## src/rtl/c17_bist_pkg.sv

```systemverilog
// rtl/c17_bist_pkg.sv - shared types, widths, tap positions and MISR step for the c17 BIST harness
package c17_bist_pkg;

  typedef enum logic [1:0] {IDLE, RUN, DONE} state_t;

  localparam int LFSR_W = 5;
  localparam int MISR_W = 16;

  localparam int LFSR_TAP_A = 4;
  localparam int LFSR_TAP_B = 2;

  localparam int MISR_TAP_A = 15;
  localparam int MISR_TAP_B = 14;
  localparam int MISR_TAP_C = 12;
  localparam int MISR_TAP_D = 3;

  function automatic logic [MISR_W-1:0] misr_next(input logic [MISR_W-1:0] sig, input logic resp);
    return {sig[MISR_W-2:0],
            sig[MISR_TAP_A] ^ sig[MISR_TAP_B] ^ sig[MISR_TAP_C] ^ sig[MISR_TAP_D] ^ resp};
  endfunction

endpackage

```

## src/rtl/bist_lfsr.sv

```systemverilog
// rtl/bist_lfsr.sv - 5-bit Fibonacci LFSR (x^5+x^3+1) with load and enable
module bist_lfsr
  import c17_bist_pkg::*;
#(
  parameter logic [LFSR_W-1:0] SEED = 5'h01
) (
  input  logic              clk,
  input  logic              rst,
  input  logic              load,
  input  logic              enable,
  output logic [LFSR_W-1:0] value
);

  // Load wins over enable so a run always starts from a known non-zero state.
  always_ff @(posedge clk) begin
    if (rst || load) begin
      value <= SEED;
    end else if (enable) begin
      value <= {value[LFSR_W-2:0], value[LFSR_TAP_A] ^ value[LFSR_TAP_B]};
    end
  end

endmodule

```

## src/rtl/c17_bist.sv

```systemverilog
// rtl/c17_bist.sv - LFSR stimulus generator, MISR response compactor and run FSM around c17
module c17_bist
  import c17_bist_pkg::*;
#(
  parameter int                NUM_PATTERNS = 31,
  parameter logic [LFSR_W-1:0] SEED         = 5'h01,
  parameter logic [MISR_W-1:0] GOLDEN       = 16'h0000
) (
  input  logic              clk,
  input  logic              rst,
  input  logic              start,
  output logic [LFSR_W-1:0] pattern,
  input  logic              resp,
  output logic              busy,
  output logic              done,
  output logic              pass,
  output logic [4:0]        count,
  output logic [MISR_W-1:0] signature
);

  state_t            state;
  logic              last_capture;
  logic              lfsr_load;
  logic              lfsr_en;
  logic [MISR_W-1:0] sig_next;

  assign sig_next     = misr_next(signature, resp);
  assign last_capture = (count == 5'(NUM_PATTERNS - 1));

  // The generator is reseeded both on run entry and on the final capture,
  // so DONE presents SEED while the result is held.
  assign lfsr_load = ((state != RUN) && start) || ((state == RUN) && last_capture);
  assign lfsr_en   = (state == RUN);

  bist_lfsr #(
    .SEED (SEED)
  ) u_lfsr (
    .clk    (clk),
    .rst    (rst),
    .load   (lfsr_load),
    .enable (lfsr_en),
    .value  (pattern)
  );

  always_ff @(posedge clk) begin
    if (rst) begin
      state     <= IDLE;
      busy      <= 1'b0;
      done      <= 1'b0;
      pass      <= 1'b0;
      count     <= 5'd0;
      signature <= '0;
    end else begin
      case (state)
        IDLE, DONE: begin
          if (start) begin
            state     <= RUN;
            busy      <= 1'b1;
            done      <= 1'b0;
            pass      <= 1'b0;
            count     <= 5'd0;
            signature <= '0;
          end
        end
        RUN: begin
          signature <= sig_next;
          count     <= count + 5'd1;
          if (last_capture) begin
            state <= DONE;
            busy  <= 1'b0;
            done  <= 1'b1;
            pass  <= (sig_next == GOLDEN);
          end
        end
        default: begin
          state <= IDLE;
          busy  <= 1'b0;
          done  <= 1'b0;
          pass  <= 1'b0;
        end
      endcase
    end
  end

endmodule

```

## config.mk

```make
export PLATFORM = asap7
export DESIGN_NAME = c17_bist
export DESIGN_NICKNAME = d
export VERILOG_FILES = /design/src/rtl/c17_bist_pkg.sv /design/src/rtl/bist_lfsr.sv /design/src/rtl/c17_bist.sv
export SDC_FILE = /design/constraint.sdc
export NUM_CORES = 1
export LEC_CHECK = 0
export ABC_AREA = 1
export BUFFER_PORTS_ARGS = -buffer_cell BUFx3_ASAP7_75t_R
export CORE_ASPECT_RATIO = 1.4
export CORE_MARGIN = 1
export CORE_UTILIZATION = 55
export CORNER = TC
export DETAILED_ROUTE_END_ITERATION = 7
export MAX_ROUTING_LAYER = M5
export PLACE_DENSITY = 0.81
export SLEW_MARGIN = 10
export SYNTH_ARGS = -nofsm -noshare
export SYNTH_HDL_FRONTEND = slang
export SYNTH_SLANG_ARGS = --single-unit
```

## constraint.sdc

```tcl
# times in ps, capacitances in fF
create_clock -name clk -period 240 [get_ports clk]
set_input_delay 0 -clock clk [delete_from_list [all_inputs] [get_ports clk]]
set_output_delay 0 -clock clk [all_outputs]
set_load 2 [all_outputs]
```

# Word level (Yosys, flattened, before mapping)
# Index checks and enable logic that the tools add are counted.
dict set report word_totals {
  out_inout_bits 29
  elab_cells 44
  in_bits 4
  reg_bits 31
}
dict set report op_classes {
  mux 15
  n_bitwise 5
  add_sub_neg 1
  n_reduce_logical 10
  eq_ne 6
}
# operator count
set ops {}
lappend ops {{$pmux 16 s2} 1}
lappend ops {{$logic_not 16->1} 1}
lappend ops {{$mux 16} 1}
lappend ops {{$pmux 5 s2} 1}
lappend ops {{$pmux 1 s2} 3}
lappend ops {{$add 5x1->5 const B} 1}
lappend ops {{$eq 5x5->1 const B} 1}
lappend ops {{$mux 1} 5}
lappend ops {{$mux 5} 1}
lappend ops {{$xor 1x1->1} 5}
lappend ops {{$mux 2} 2}
lappend ops {{$ne 2x2->1 const B} 2}
lappend ops {{$pmux 2 s2} 1}
lappend ops {{$reduce_and 2->1} 2}
lappend ops {{$eq 2x1->1 const B} 1}
lappend ops {{$eq 2x2->1 const B} 1}
lappend ops {{$logic_and 1x1->1} 2}
lappend ops {{$logic_not 2->1} 1}
lappend ops {{$logic_or 1x1->1} 2}
lappend ops {{$ne 2x1->1 const B} 1}
lappend ops {{$reduce_bool 2->1} 1}
lappend ops {{$reduce_or 2->1} 1}

# Logic depth before layout (Yosys ltp)
# Gate-level depths: netlist (run 1).
dict set report logic_depth {
  depth_word 7
  mapped_depth 8
  depth_no_buf 8
}

# Hierarchy
# Synthesis (run 1) repeated with hierarchy kept, for this count alone.
dict set report hier_totals {
  hier_cells 165
  area_unflattened_um2 21.170
}
# module n_inst cells_each seq_area_each_um2 area_each_um2
set by_module_without_submodules {}
lappend by_module_without_submodules {c17_bist 1 138 6.998 17.452}
lappend by_module_without_submodules {bist_lfsr 1 27 1.458 3.718}

# Least setup slack after synthesis (run 1)
# No wires, ideal clock.
dict set report synth_timing {
  kind {register to register}
  start {register state[0]}
  end {register signature[12]}
  setup_ps 15.5
  required_ps 224.5
  period_less_slack_ps 230.2
  setup_slack_ps 9.8
  path_stages_with_launch 8
  n_path_buf 1
  t_arrival_ps 214.6
  path_cell_list {DFFHQNx1 -> INVx4 -> NAND2x2 -> NAND2x2 -> INVx4 -> BUFx6f -> AO32x1 -> AND2x4}
}
dict set report synth_between {
  elab_chain_cells 4
  elab_cells_between_ends 8
}
# element line_no
set synth_rtl {}
lappend synth_rtl {{from (decl)} c17_bist.sv:21} ;# state_t state;
lappend synth_rtl {{from (signal assigned)} c17_bist.sv:47} ;# state <= IDLE;
lappend synth_rtl {{from (signal assigned)} c17_bist.sv:57} ;# state <= RUN;
lappend synth_rtl {{from (signal assigned)} c17_bist.sv:69} ;# state <= DONE;
lappend synth_rtl {{$eq 2x2->1 / $logic_not 2->1 (equally long branches)} c17_bist.sv:54} ;# case (state)
lappend synth_rtl {{$reduce_or 2->1} c17_bist.sv:54}
lappend synth_rtl {{$ne 2x2->1 (no line) / $reduce_bool 2->1 (equally long branches)} n/a}
lappend synth_rtl {{$reduce_and 2->1 (no line)} n/a}
lappend synth_rtl {{to (signal assigned)} c17_bist.sv:66} ;# signature <= sig_next;
lappend synth_rtl {{to (decl)} c17_bist.sv:18} ;# output logic [MISR_W-1:0] signature
# Parallel ways exist; a longest one is shown, timed or not.
# A chain may end at the register's enable or synchronous reset.

# Worst setup path after layout (run 1)
dict set report layout_timing {
  start {register state[0]}
  end {register signature[11]}
}
# Same word-level chain as after synthesis.

==> impl_results.md, run 1 <==
- Fillers: 217
- Diode count: 0
- Sequential area share after synthesis: 39.6%
- Max cap viols: 0
- Die H: 9.37 µm
- Syn_area_per_cell: 0.128 µm²
- Hold slack: 14.1 ps
- Clock Path Buffers: 2
- Final hold vios: 0
- LEAKAGE: 27.4 nW
- Grt ovf: 0
- TNS Setup: 0 ps
- Syn Nets: 171
- Mapped cell area: 21.4 µm²
- Num CTS Buffers: 5
- Final min period: 229 ps
- Wirelength per Cell: 1.48 µm
- Port bufs: 32
- Fin Clk Skew: 3.99 ps
- Vias per inst: 5.74
- CTS tree: done
- Clk pin slew, worst setup/hold paths: 28 ps
- Power Dens Cells: 11700 mW/mm²
- Rel. slew slack: 55.3%
- Net Sw Power: 0.0000832 W
- Antenna Violating Nets Remaining: 0
- Multi-input logic area: 10.6 µm²
- Area Overhead vs Synth: 24.9%
- Setup violations, final: 0
- Gate power share: 17.0%
- Measured slew at the worst slew-check pin: 143 ps
- RSZ-0062 raised after global routing: false
- DRC Markers: 0
- Insertion delay to the later sink of the worst-skew pair: 49 ps
- Iteration-0 DRC count of the detailed router: 20
- Number of library cell types mapped by synthesis: 27
- RePlAce Congestion: 0.570
- CP Max Fanout: 17
- Dpl cell area: 25.5 µm²
- Slew Viols, Final: 0
- Ratio of cells with drive above 1 in the final layout: 40.2%
- Synth top area share: 39.6%
- TritonRoute pass-1 iters: 2
- Total power: 0.000312 W
- Core Region: 38.2 µm²
- Largest net degree at the start of global routing: 19
- Number of global-route vias before repair: 1551
- DRT Wirelength: 390 µm
- Fmax: 4.37 GHz
- Run status: finished, final reports clean
- First-pass GRT wire length: 650 µm
- Syn Inst Count: 167
- Cell taking the most area after synthesis: DFFHQNx1
- Top cells by count, synth: 29 x DFFHQNx1, 29 x INVx1, 20 x NAND2x1, 14 x AO32x1
- H-tree lvl count: 2
- Sequential Power Share: 48.2%
- Crit Path Category: reg2reg
- Via count: 1510
- Cell-internal power: 0.000228 W
- Die Wd: 7.27 µm
- Setup Fix Bufs, Post-CTS: 0
- Post-place setup slack: 11.9 ps
- Top Ports: 33
- Fin area: 26.7 µm²
- Clock sinks: 29
- Synth area leaders: DFFHQNx1 40%, NAND2x1 8.2%, AO32x1 7.6%
- CP Capture Type: register
- Net Sw Frac: 26.7%
- Seq cells post-synth: 29
- WP data arrival: 267 ps
- Initial core utilization: 55.9%
- Post_cts resized: 0
- Register area: 8.46 µm²
- Startpoint types: register
- Hold Path Class: in2reg
- Clk pwr share: 34.8%
- Peak VDD IR: 6490 µV
- FFs w/ async S/R, synth: 0%
- DIE AREA: 68.1 µm²
- DP HPWL: 301 µm
- Setup ws final: 10.9 ps
- GRT Total Usage: 9.68%
- Final Cycle Share: 95.5%
- Yosys warnings: 1
- Root Buffer: BUFx2
- Worst path required time: 278 ps
- Final #Nets: 212
- Rows: 27
- Top FF cell, synth: DFFHQNx1
[critical path, cell delays in order, from the launching register on]
cell and delay, ps:
DFFHQNx1 75, INVx4 14, NAND2x2 29, NAND2x2 22, INVx4 22, AO32x1 32
AND2x4 20
[registers in the layout (all words and copies together), names as in the netlist]
name          count
count             5
state             2
u_lfsr.value      5
signature        16
pass              1
[power groups by stage]
| stage | Clock, W | Combinational [W] | Sequential, W |
|---|---|---|---|
| after floorplan | 0 | 0.0000422 | 0.000156 |
| after detailed placement | 0 | 0.0000516 | 0.000156 |
| after global placement | 0 | 0.0000508 | 0.000156 |
| after CTS | 0.000110 | 0.0000532 | 0.000150 |
| final | 0.000108 | 0.0000530 | 0.000150 |
| after global routing | 0.000113 | 0.0000555 | 0.000150 |
[cell usage in the layout, fill, tap and decap left out, types with 4 or more instances in the layout]
cell type,instances
BUFx3,35
INVx1,29
DFFHQNx1,29
NAND2x1,20
AO32x1,14
BUFx2,11
AND2x2,9
NOR2x1,9
AND2x4,7
AO21x1,6
AOI21x1,5
OA21x2,5
NAND3x1,4
[worst paths after layout]
check,startpoint,endpoint,slack (ps),cells after the start
hold reg to reg,count[4]$_SDFFE_PP0P_,count[4]$_SDFFE_PP0P_,59,1
hold / removal,rst,u_lfsr.value[4]$_SDFFE_PP0P_,14,5
setup / recovery,state[0]$_SDFFE_PP0P_,signature[11]$_SDFFE_PP0P_,11,6
setup reg to reg,state[0]$_SDFFE_PP0P_,signature[11]$_SDFFE_PP0P_,11,6
[final cells by class]
| type | instances | share of cell area [%] |
|---|---|---|
| Clock buffer | 8 | 3.17 |
| Inverter | 33 | 5.96 |
| Multi-Input combinational cell | 98 | 39.9 |
| Sequential cell | 29 | 31.7 |
| Tap cell | 54 | 5.90 |
| Timing Repair Buffer | 41 | 13.4 |
[timing repair]
item,CTS,global route
hold buffers,5,0
hold endpoints to repair,11,0
endpoints found under the setup margin,0,0
[per-layer routing]
metal	vias up	wire [µm]	global-route usage [%]
M2	805	133	13.7
M3	69	215	16.7
M6	0	0	-
M7	-	0	-
M5	0	10	2.44
M4	17	30	2.98
M1	619	-	-
[cells by family after synthesis]
logic type	after synthesis	share of synthesized area (%)
buf+inv	40	10.6
flops	29	39.6
xor+xnor	6	4.51
compound gates	35	18.0
simple gates	57	27.3
[per-stage QoR]
step	util, %	cells
3_3_place_gp	66.7	250
6_report	69.9	263
2_1_floorplan	-	167
3_5_place_dp	66.7	250
5_1_grt	69.9	263
4_1_cts	69.9	263
Power figures use the tool's default switching activity.
==> run 2, diff against run 1 <==
Settings changed: CORE_UTILIZATION 55 to 50, PLACE_DENSITY 0.81 to 0.75.
==> run 2 against run 1 <==
Critical endpoint is now u_lfsr.value[0]$_SDFFE_PP1P_. First-iteration DRC count down 20%. Count of clock-buffer cells in the layout unchanged. Clock power is 6% lower. Worst setup slack lost 1.0 ps. Largest cell class unchanged. Worst hold slack lost 1.0 ps. Utilization shrank 5.1 points. Via count down 1.3%. Sequential cell count unchanged. Non-clock buffer count rose by 1. Sequential share of layout area is 0.052 points lower. Largest power group unchanged. Clock skew down 0.089 ps.
==> impl_results.md, run 2 (synthesis results as in run 1) <==
- Run status: finished, final reports clean
- Initial core utilization: 51.8%
- Worst Hold Endpoint: count[3]$_SDFFE_PP0P_
- Wirelength per Cell: 1.40 µm
- Vias per inst: 5.61
- M2 Usage GRT: 13.6%
- Clk pwr share: 33.5%
- Area Overhead vs Synth: 25.1%
- Fin area: 26.7 µm²
- Root Buffer: BUFx2
- TNS Setup: 0 ps
- Clock sinks: 29
- RePlAce Congestion: 0.546
- Net Sw Power: 0.0000828 W
- Slew Viols, Final: 0
- M3 Usage GRT: 13.2%
- Startpoint types: register
- Iteration-0 DRC count of the detailed router: 16
- R2R Path Start: state[0]$_SDFFE_PP0P_
- H-tree lvl count: 2
- Commonest non-fill, non-tap cell in the layout: BUFx3
- WP data arrival: 275 ps
- Reg2reg path depth: 6
- Setup violations, final: 0
- Top delay family on crit path: flip-flops
- LEAKAGE: 27.2 nW
- Die H: 9.73 µm
- Dpl cell area: 25.6 µm²
- RSZ-0062 raised after global routing: false
- Final #Nets: 213
- CP Capture Type: register
- Antenna Violating Nets Remaining: 0
- Layout Cells excl Fill: 266
- Rows: 28
- Cell count after placement: 253
- Port bufs: 32
- DRC Markers: 0
- CP max stage cell: DFFHQNx1
- Grt ovf: 0
- Post_cts resized: 0
- Hold Path Class: in2reg
- Post-place setup slack: 11.9 ps
- Peak VDD IR: 6890 µV
- Top Ports: 33
- Most flop-heavy register: signature
- Crit Path Category: reg2reg
- Hold slack: 13.0 ps
- Register area: 8.46 µm²
- Via count: 1491
- Clk pin slew, worst setup/hold paths: 27 ps
- GR Util M4: 2.34%
- Multi-input logic area: 10.6 µm²
- Fin Clk Skew: 3.90 ps
- GRT Total Usage: 8.48%
- Largest register FFs: 16
- Setup ws final: 9.89 ps
- Hold Startpoint: rst
- GR peak layer: M2
- Largest net degree at the start of global routing: 18
- Gate power share: 17.3%
- Sequential Power Share: 49.2%
- Rel. slew slack: 74.3%
- TritonRoute pass-1 iters: 2
- Power Dens Cells: 11400 mW/mm²
- Top Registers: signature x16, count x5, u_lfsr.value x5
- Ratio of cells with drive above 1 in the final layout: 40.5%
- CTS tree: done
- Core Region: 41.2 µm²
- Net Sw Frac: 27.2%
- Final min period: 230 ps
- CP cell instances: INVx4 > NAND2x2 > BUFx3 > NAND2x1 > AO21x2 > AO21x1
- Worst path required time: 285 ps
- RR Endpoint: u_lfsr.value[0]$_SDFFE_PP1P_
- Fillers: 237
- CP bufs+invs: 2
- Diode count: 0
- Clock Path Buffers: 2
- CP Max Fanout: 12
- DIE AREA: 73.2 µm²
- Num CTS Buffers: 5
- Max cap viols: 0
- Cell-internal power: 0.000222 W
- Final Cycle Share: 95.9%
- Final hold vios: 0
- Setup Fix Bufs, Post-CTS: 0
- Most frequent cells in the layout: 37 x BUFx3, 29 x INVx1, 29 x DFFHQNx1
- Insertion delay to the later sink of the worst-skew pair: 49 ps
- Die Wd: 7.52 µm
- Hold buffer count at CTS: 5
- Reg2reg setup slack: 10 ps
- Number of global-route vias before repair: 1452
- Max stage delay on crit path: 74 ps
- DP HPWL: 296 µm
- Measured slew at the worst slew-check pin: 82.1 ps
- Fmax: 4.35 GHz
- First-pass GRT wire length: 628 µm
- Hold Path Stages: 5
- DRT Wirelength: 373 µm
## run 2: stage by stage
stage | power [W] | utilization [%]
floorplan | 0.000198 | -
global placement | 0.000207 | 62.0
detailed placement | 0.000208 | 62.0
CTS | 0.000307 | 64.8
global route | 0.000313 | 64.8
finish | 0.000305 | 64.8
## run 2: area by class of cell
class                      instances  area share, %
sequential                        29           31.6
multi-input combinational         98           39.8
tap                               56           6.11
clock buffer                       8           3.00
inverter                          33           5.95
timing repair buffer              42           13.5
## run 2: worst min-delay path, stage by stage
cell	delay, ps
BUFx2	13
BUFx2	16
BUFx3	18
AO21x1	20
AOI21x1	10
## run 2: how the worst max path moves through the flow
| stage | end | depth (start not counted) | start |
|---|---|---|---|
| floorplan | signature[12]$_SDFFE_PP0P_ | 7 | state[0]$_SDFFE_PP0P_ |
| global placement | u_lfsr.value[2]$_SDFFE_PP0P_ | 6 | state[0]$_SDFFE_PP0P_ |
| detailed placement | u_lfsr.value[1]$_SDFFE_PP0P_ | 6 | state[0]$_SDFFE_PP0P_ |
| CTS | u_lfsr.value[0]$_SDFFE_PP1P_ | 6 | state[0]$_SDFFE_PP0P_ |
| global route | u_lfsr.value[0]$_SDFFE_PP1P_ | 6 | state[0]$_SDFFE_PP0P_ |
| finish | u_lfsr.value[0]$_SDFFE_PP1P_ | 6 | state[0]$_SDFFE_PP0P_ |
## run 2: routing by layer
metal	share of wire, %	routed length (µm)
M4	8.3	31
M5	4.0	15
M2	37	138
M7	0	0
M3	50	188
M6	0	0
## run 2: power by group through the flow
stage / Sequential, W / Clock, W / Combinational (W)
floorplan: 0.000156 / 0 / 0.0000422
global placement: 0.000156 / 0 / 0.0000507
detailed placement: 0.000156 / 0 / 0.0000515
CTS: 0.000150 / 0.000104 / 0.0000531
global route: 0.000150 / 0.000108 / 0.0000551
finish: 0.000150 / 0.000102 / 0.0000526
==> run 3, diff against run 2 <==
Settings changed: CAP_MARGIN set to 25, PLACE_DENSITY 0.75 to not set, PLACE_DENSITY_LB_ADDON set to 0.2.
Clock period 240 ps to 230 ps, I/O delays scaled along.
==> run 3 against run 2 <==
Wire length decreased by 1.3%. Sequential cell count is the same. Global-route usage rose by 0.11 points. First-iteration DRC count decreased by 38%. Clock skew fell by 0.42 ps. Via count decreased by 0.13%. Fmax rose by 3.7%. Sequential share of layout area is essentially flat. Worst setup slack worse by 1.9 ps. Non-clock buffer count is 2 higher. Utilization is essentially flat. Highest routed layer unchanged.
==> impl_results.md, run 3 (synthesis results as in run 1) <==
- M3 WL: 183 µm
- Final min period: 222 ps
- TritonRoute pass-1 iters: 3
- Measured slew at the worst slew-check pin: 141 ps
- GRT Total Usage: 8.60%
- Number of global-route vias before repair: 1515
- Hold Path Class: in2reg
- Clock Path Buffers: 2
- TNS Setup: 0 ps
- Ratio of cells with drive above 1 in the final layout: 41.2%
- Max cap viols: 0
- Area Overhead vs Synth: 25.0%
- Initial core utilization: 51.8%
- Slew Viols, Final: 0
- Fmax: 4.51 GHz
- H-tree lvl count: 2
- Worst path required time: 279 ps
- Root Buffer: BUFx2
- Grt ovf: 0
- Wirelength per Cell: 1.38 µm
- Power Dens Cells: 11100 mW/mm²
- Top Registers: signature x16, count x5, u_lfsr.value x5
- DRC Markers: 0
- Diode count: 0
- Num CTS Buffers: 5
- Core Region: 41.2 µm²
- Port bufs: 32
- Final Cycle Share: 96.5%
- Via count: 1489
- Largest register FFs: 16
- LEAKAGE: 27.3 nW
- Fillers: 247
- WP data arrival: 271 ps
- Rows: 28
- Clk pin slew, worst setup/hold paths: 27 ps
- Fin Clk Skew: 3.48 ps
- Final #Nets: 215
- Top Ports: 33
- RePlAce Congestion: 0.564
- First-pass GRT wire length: 641 µm
- RSZ-0062 raised after global routing: false
- Clock sinks: 29
- Die H: 9.73 µm
- CP Capture Type: register
- Commonest non-fill, non-tap cell in the layout: BUFx3
- Dpl cell area: 25.7 µm²
- Vias per inst: 5.58
- Fin area: 26.7 µm²
- M4 routed WL: 20 µm
- Die Wd: 7.52 µm
- DP HPWL: 283 µm
- Most frequent cells in the layout: 39 x BUFx3, 29 x INVx1, 29 x DFFHQNx1
- DIE AREA: 73.2 µm²
- Startpoint types: register
- Crit Path Category: reg2reg
- Setup violations, final: 0
- Peak VDD IR: 5630 µV
- CTS tree: done
- Most flop-heavy register: signature
- M2 wire length: 148 µm
- Run status: finished, final reports clean
- Final hold vios: 0
- DRT Wirelength: 368 µm
- CP Max Fanout: 11
- Iteration-0 DRC count of the detailed router: 10
- Largest net degree at the start of global routing: 19
- Antenna Violating Nets Remaining: 0
- Insertion delay to the later sink of the worst-skew pair: 49 ps
- Rel. slew slack: 56.1%
## run 3: cell types whose count changed in the layout (fill, tap and decap cells not counted)
cell	previous run	this run
BUFx10	1	0
BUFx2	10	11
BUFx3	37	39
BUFx4f	2	1
NAND2x1	20	19
NAND2x2	2	3
## run 3: path summary, 6_finish.rpt
kind	startpoint	end	slack, ps	depth (start not counted)
max	state[0]$_SDFFE_PP0P_	u_lfsr.value[0]$_SDFFE_PP1P_	8	6
min	start	state[0]$_SDFFE_PP0P_	8	5
max reg2reg	state[0]$_SDFFE_PP0P_	u_lfsr.value[0]$_SDFFE_PP1P_	8	6
min reg2reg	count[4]$_SDFFE_PP0P_	count[4]$_SDFFE_PP0P_	55	1
## run 3: worst max-delay path: stages, from the launching register on
cell and delay [ps]:
DFFHQNx1 68, INVx4 12, NAND2x2 28, BUFx3 40, NAND2x1 12, AO21x2 34
AO21x1 26
## run 3: metal layers
| metal | GRT usage (%) | part of all wire, % | vias up |
|---|---|---|---|
| M3 | 13.3 | 50 | 62 |
| M1 | - | - | 624 |
| M5 | 3.09 | 4.3 | 0 |
| M7 | - | 0 | - |
| M4 | 2.06 | 5.4 | 15 |
| M6 | - | 0 | 0 |
| M2 | 13.7 | 40 | 788 |
## run 3: through the flow
stage,instances,worst slack (ps),util [%],total power (W),hold WS (ps)
2_1_floorplan,167,0.337,-,0.000207,16.4
3_5_place_dp,255,4.97,62.4,0.000217,23.4
3_3_place_gp,255,8.84,62.4,0.000217,23.3
6_report,267,8.03,64.8,0.000297,8.07
4_1_cts,267,4.80,64.6,0.000297,11.5
5_1_grt,267,0.685,64.8,0.000305,7.66
## run 3: layout make-up
cell class	instances	area [µm²]	area share, %
clock buffer	7	0.554	2.07
sequential	29	8.46	31.7
tap	56	1.63	6.11
multi-input combinational	98	10.7	40.1
inverter	33	1.59	5.95
timing repair buffer	44	3.78	14.1
## run 3: power by group
group / switching (W) / leakage [nW] / internal [W]
Combinational: 0.0000327 / 20.4 / 0.0000235
Sequential: 0.00000328 / 6.37 / 0.000153
Clock: 0.0000495 / 0.546 / 0.0000343
## run 3: timing repair
action / in CTS / in global routing
gates resized for setup: 0 / 1
endpoints found under the setup margin: 0 / 10
hold endpoints to repair: 11 / 0
hold buffers: 5 / 0
setup buffers: 0 / 0
